**src/rtl/ins_issue.sv**
```systemverilog
// Issues a host-loaded program over valid/ready; first ins_valid two edges after start, done one cycle after the final handshake.
// Backpressure: while ins_valid && !ins_ready, ins/ins_valid/pc hold; with ins_ready high it streams one per cycle.
module ins_issue #(
  parameter int ins_width = 18,
  parameter int depth     = 32,
  parameter int addr_w    = $clog2(depth)
) (
  input  logic                 clk,
  input  logic                 rst,
  input  logic                 ld_we,
  input  logic [addr_w-1:0]    ld_addr,
  input  logic [ins_width-1:0] ld_data,
  input  logic                 start,
  input  logic [addr_w:0]      len,
  output logic [ins_width-1:0] ins,
  output logic                 ins_valid,
  input  logic                 ins_ready,
  output logic [addr_w:0]      pc,
  output logic                 busy,
  output logic                 done
);

  typedef enum logic [1:0] {
    S_IDLE = 2'd0,
    S_RUN  = 2'd1,
    S_DONE = 2'd2
  } state_t;

  state_t               r_state;
  logic [ins_width-1:0] r_mem [depth];
  logic [addr_w:0]      r_len;
  logic [addr_w:0]      r_pc;
  logic [ins_width-1:0] r_ins;
  logic                 r_valid;
  logic                 r_busy;
  logic                 r_done;
  logic                 w_load;

  assign w_load = !r_valid || ins_ready;

  // Store is frozen while a program runs so the issued stream matches what was loaded.
  always_ff @(posedge clk) begin
    if (ld_we && r_state != S_RUN) begin
      r_mem[ld_addr] <= ld_data;
    end
  end

  always_ff @(posedge clk) begin
    if (rst) begin
      r_state <= S_IDLE;
      r_len   <= '0;
      r_pc    <= '0;
      r_ins   <= '0;
      r_valid <= 1'b0;
      r_busy  <= 1'b0;
      r_done  <= 1'b0;
    end else begin
      unique case (r_state)
        S_IDLE: begin
          r_done <= 1'b0;
          if (start) begin
            if (len != '0) begin
              r_len   <= len;
              r_pc    <= '0;
              r_busy  <= 1'b1;
              r_state <= S_RUN;
            end else begin
              r_done  <= 1'b1;
              r_state <= S_DONE;
            end
          end
        end
        S_RUN: begin
          if (w_load) begin
            if (r_pc < r_len) begin
              r_ins   <= r_mem[r_pc[addr_w-1:0]];
              r_valid <= 1'b1;
              r_pc    <= r_pc + 1'b1;
            end else begin
              r_valid <= 1'b0;
              r_busy  <= 1'b0;
              r_done  <= 1'b1;
              r_state <= S_DONE;
            end
          end
        end
        S_DONE: begin
          r_done  <= 1'b0;
          r_state <= S_IDLE;
        end
        default: begin
          r_state <= S_IDLE;
        end
      endcase
    end
  end

  assign ins       = r_ins;
  assign ins_valid = r_valid;
  assign pc        = r_pc;
  assign busy      = r_busy;
  assign done      = r_done;

endmodule
```
**config.mk**
```make
export PLATFORM = asap7
export DESIGN_NAME = ins_issue
export DESIGN_NICKNAME = d
export VERILOG_FILES = /design/src/rtl/ins_issue.sv
export SDC_FILE = /design/constraint.sdc
export NUM_CORES = 1
export LEC_CHECK = 0
export ABC_CLOCK_PERIOD_IN_PS = 340
export BUFFER_PORTS_ARGS = -buffer_cell BUFx4_ASAP7_75t_R
export CAP_MARGIN = 20
export CORE_ASPECT_RATIO = 1.1
export CORE_MARGIN = 3
export CORE_UTILIZATION = 63
export CORNER = TC
export DETAILED_ROUTE_END_ITERATION = 10
export GPL_TIMING_DRIVEN = 0
export PLACE_DENSITY = 0.82
export SETUP_SLACK_MARGIN = 40.0
export SLEW_MARGIN = 15
export SYNTH_ARGS = -nofsm -noshare
export SYNTH_HDL_FRONTEND = slang
export SYNTH_SLANG_ARGS = --single-unit
export TNS_END_PERCENT = 30
```
**constraint.sdc**
```tcl
# times in ps, capacitances in fF
create_clock -name clk -period 340 [get_ports clk]
set_input_delay 34 -clock clk [delete_from_list [all_inputs] [get_ports clk]]
set_output_delay 34 -clock clk [all_outputs]
set_load 2 [all_outputs]
```
==> impl_metrics.ini <==
[synth]
dominant_combinational_cell_family_by_area_after_synthesis = compound AO/OA/AOI/OAI gates
share_of_synthesized_area_occupied_by_flip_flops_and_latches_pct = 44.0
synth_compound_gate_area_share_pct = 27.1
synthTopCellsByArea = DFFHQNx1, AO21x1, NOR2x1, AND2x2, BUFx2
synth-simple-area-share_pct = 22.0
ys_seq_elements = 611
dominantRegCellSynth = DFFHQNx1
synth.cell_area_um2 = 405
count_of_mapped_cells_out_of_synthesis = 3109
post_synth.cell_area_avg_um2 = 0.130
post_synth_fa_ha_maj_area_fraction_pct = 0
yosysWarnings = 1
yosysTopAreaCell = DFFHQNx1
synth_xor_area_share_pct = 0.0791
yosysTopAreaCellShare_pct = 44.0
async_s_r_ff_share_synth_pct = 0
synth_cell_type_count = 41
syn_nets = 3143

[clocking]
tritoncts_num_sinks = 611
cts_inserted_buffers = 34
clkSlewWorstSetupHoldPaths_ps = 17
tritoncts = done
clock_tree.htree_level_count = 2
clock_tree.root_cell = BUFx8
clk_latency_ps = 99
cts_max_path_buffers = 3

[cells_and_area]
postLayoutCoreUtil_pct = 72.2
leading_cell_type_in_the_layout_fill_and_taps_excluded = AO21x1
final_layout_size_suffix_gt1_share_pct = 28.8
stdcell_count = 3532
area_growth_syn_to_layout_pct = 12.6
final_net_count = 3347
finish.instance_area_um2 = 456
mostFrequentLayoutCells = AO21x1, DFFHQNx1, NOR2x1, AND2x2, BUFx2
antenna-diode-count = 0

[min_path]
hp-class = in2reg

[setup_path]
timing.critical_path.from_type = flip-flop
critical_path_required_ps = 426
worst-path-max-fanout = 10
slowest_stage = DFFHQNx2
arrival_ps = 412
timing.setup.critical_path_class = reg2reg
max_stage_delay_ps = 75
critical-path-top-cell-by-count = BUFx6f
r2r_slack_ps = 14
cp_cell_sequence = INVx3 -> BUFx6f -> BUFx6f -> AND2x4 -> BUFx6f -> AOI221x1 -> AO221x1 -> AO32x1
setup.worst_path.end_class = flip-flop

[sta]
rsz0062_at_grt = yes
fin_worst_hold_slack_ps = 4.15
finalWorstPathRequiredPeriod_ps = 326
fmax_mhz = 3070
report.final.slew_viol_count = 0
timing.final.hold_violations = 0
finalSetupViolCount = 0
setup_total_neg_slack_ps = 0
fin_ws_ps = 14.0
tightestPinTransition_ps = 84.5
final_min_period_over_clock_period_pct = 95.9
timing.slew.headroom_pct = 73.6
clock-skew-final_ps = 10.6

[routing]
drt_first_iter_violations = 851
drt-wirelength-per-cell_um = 3.63
detail_route.first_pass.iterations = 4
drt.antenna.violating_nets = 0
remaining_drc_errors = 0
dr_total_vias = 31700
routed_wl_mm = 12.8
routed_via_density = 8.98

[placement]
placement_stage_cell_area_um2 = 417
place_worst_setup_slack_ps = -23.8
placed_cells = 3363
detailed_placer_s_ending_hpwl_mm = 9.09
finalWeightedCongestion = 0.674
portBuffers = 60

[die]
dieArea_um2 = 984
floorplan.initialDensity_pct = 64.1
number_of_core_rows = 97
die-height_um = 32.6
io_pins = 61
core_area_um2 = 632
die_w_um = 30.2

[grt]
first_global_vias = 27000
overflow = 0
grt_use_total_pct = 14.7
maximum_number_of_pins_on_one_net_before_global_route_repair = 25
first_pass_grt_wire_length_mm = 17.5

[pwr]
power_per_cell_area_nw_per_um2 = 15600
total_power_mw = 7.11
static-leakage-power_nw = 430
worst_ir_drop_vdd_mv = 5.58

[run]
drv_cap = 0

[status]
run_status = finished, final reports clean
[what timing repair did]
action / 4_1_cts / 5_1_grt
pin swaps: 13 / 31
gates cloned: 0 / 8
hold endpoints to repair: 46 / 0
setup endpoints to repair: 604 / 519
gates resized for setup: 279 / 181
setup buffers: 14 / 33
hold buffers: 53 / 0
[cell families (layout without fill, tap and decap cells)]
kind of cell           count (synthesis)  after routing
AO/OA/AOI/OAI                       1095           1095
XOR/XNOR                               2              2
buffers and inverters                391            620
flip-flops                           611            611
AND/OR/NAND/NOR                     1010           1010
[worst max-delay path, delay by kind of cell, from the launching register on]
| family | cells | cell delay, ps |
|---|---|---|
| AOI/OAI and AO/OA | 3 | 114 |
| buffers and inverters | 4 | 89 |
| DFF | 1 | 75 |
| and+or+nand+nor | 1 | 27 |
[path summary, 6_finish.rpt]
kind,from,end,cells after the start
worst max-delay path,pc[1],ins[14],8
worst min-delay path,start,r_state[1],4
worst max register to register,pc[1],ins[14],8
worst min register to register,busy,busy,1
[report_power, final]
group	internal, mW	leakage, nW	switching (mW)
Sequential	3.08	139	0.426
Clock	0.852	21.9	0.771
Combinational	1.17	268	0.807
[area by class of cell]
cell class / count / area (µm²)
plain buffers: 301 / 37.4
clock buffers: 55 / 13.7
clock inverters: 6 / 0.904
fillers: 3044 / 176
inverters: 90 / 4.18
multi-input cells: 2107 / 200
flip-flops and latches: 611 / 178
well taps: 194 / 5.66
repair buffers: 168 / 15.7
[per-layer routing]
metal  wire [µm]  GRT usage (%)  up-vias
M1             -              -    10900
M2          3660           31.3    16900
M3          5940           29.2     3428
M4          2470           6.71      501
M5           670           4.59       53
M6            71          0.335        6
M7            21          0.157        -
[Yosys cell counts (all sizes together), types with 18 or more instances]
| cell type | count |
|---|---|
| AO32 | 18 |
| INV | 90 |
| NAND2 | 96 |
| OA211 | 66 |
| NOR2 | 581 |
| AO221 | 27 |
| OAI21 | 53 |
| DFFHQN | 611 |
| AND3 | 21 |
| OR3 | 21 |
| AO21 | 801 |
| BUF | 301 |
| AND2 | 260 |
| OA21 | 59 |
| AOI221 | 54 |
[sequential cells by signal, summed over array words and instances (netlist names)]
signal / flops
done: 1
r_mem: 576
busy: 1
r_state: 2
pc: 6
r_len: 6
ins_valid: 1
ins: 18
(Power assumes the default switching activity.)
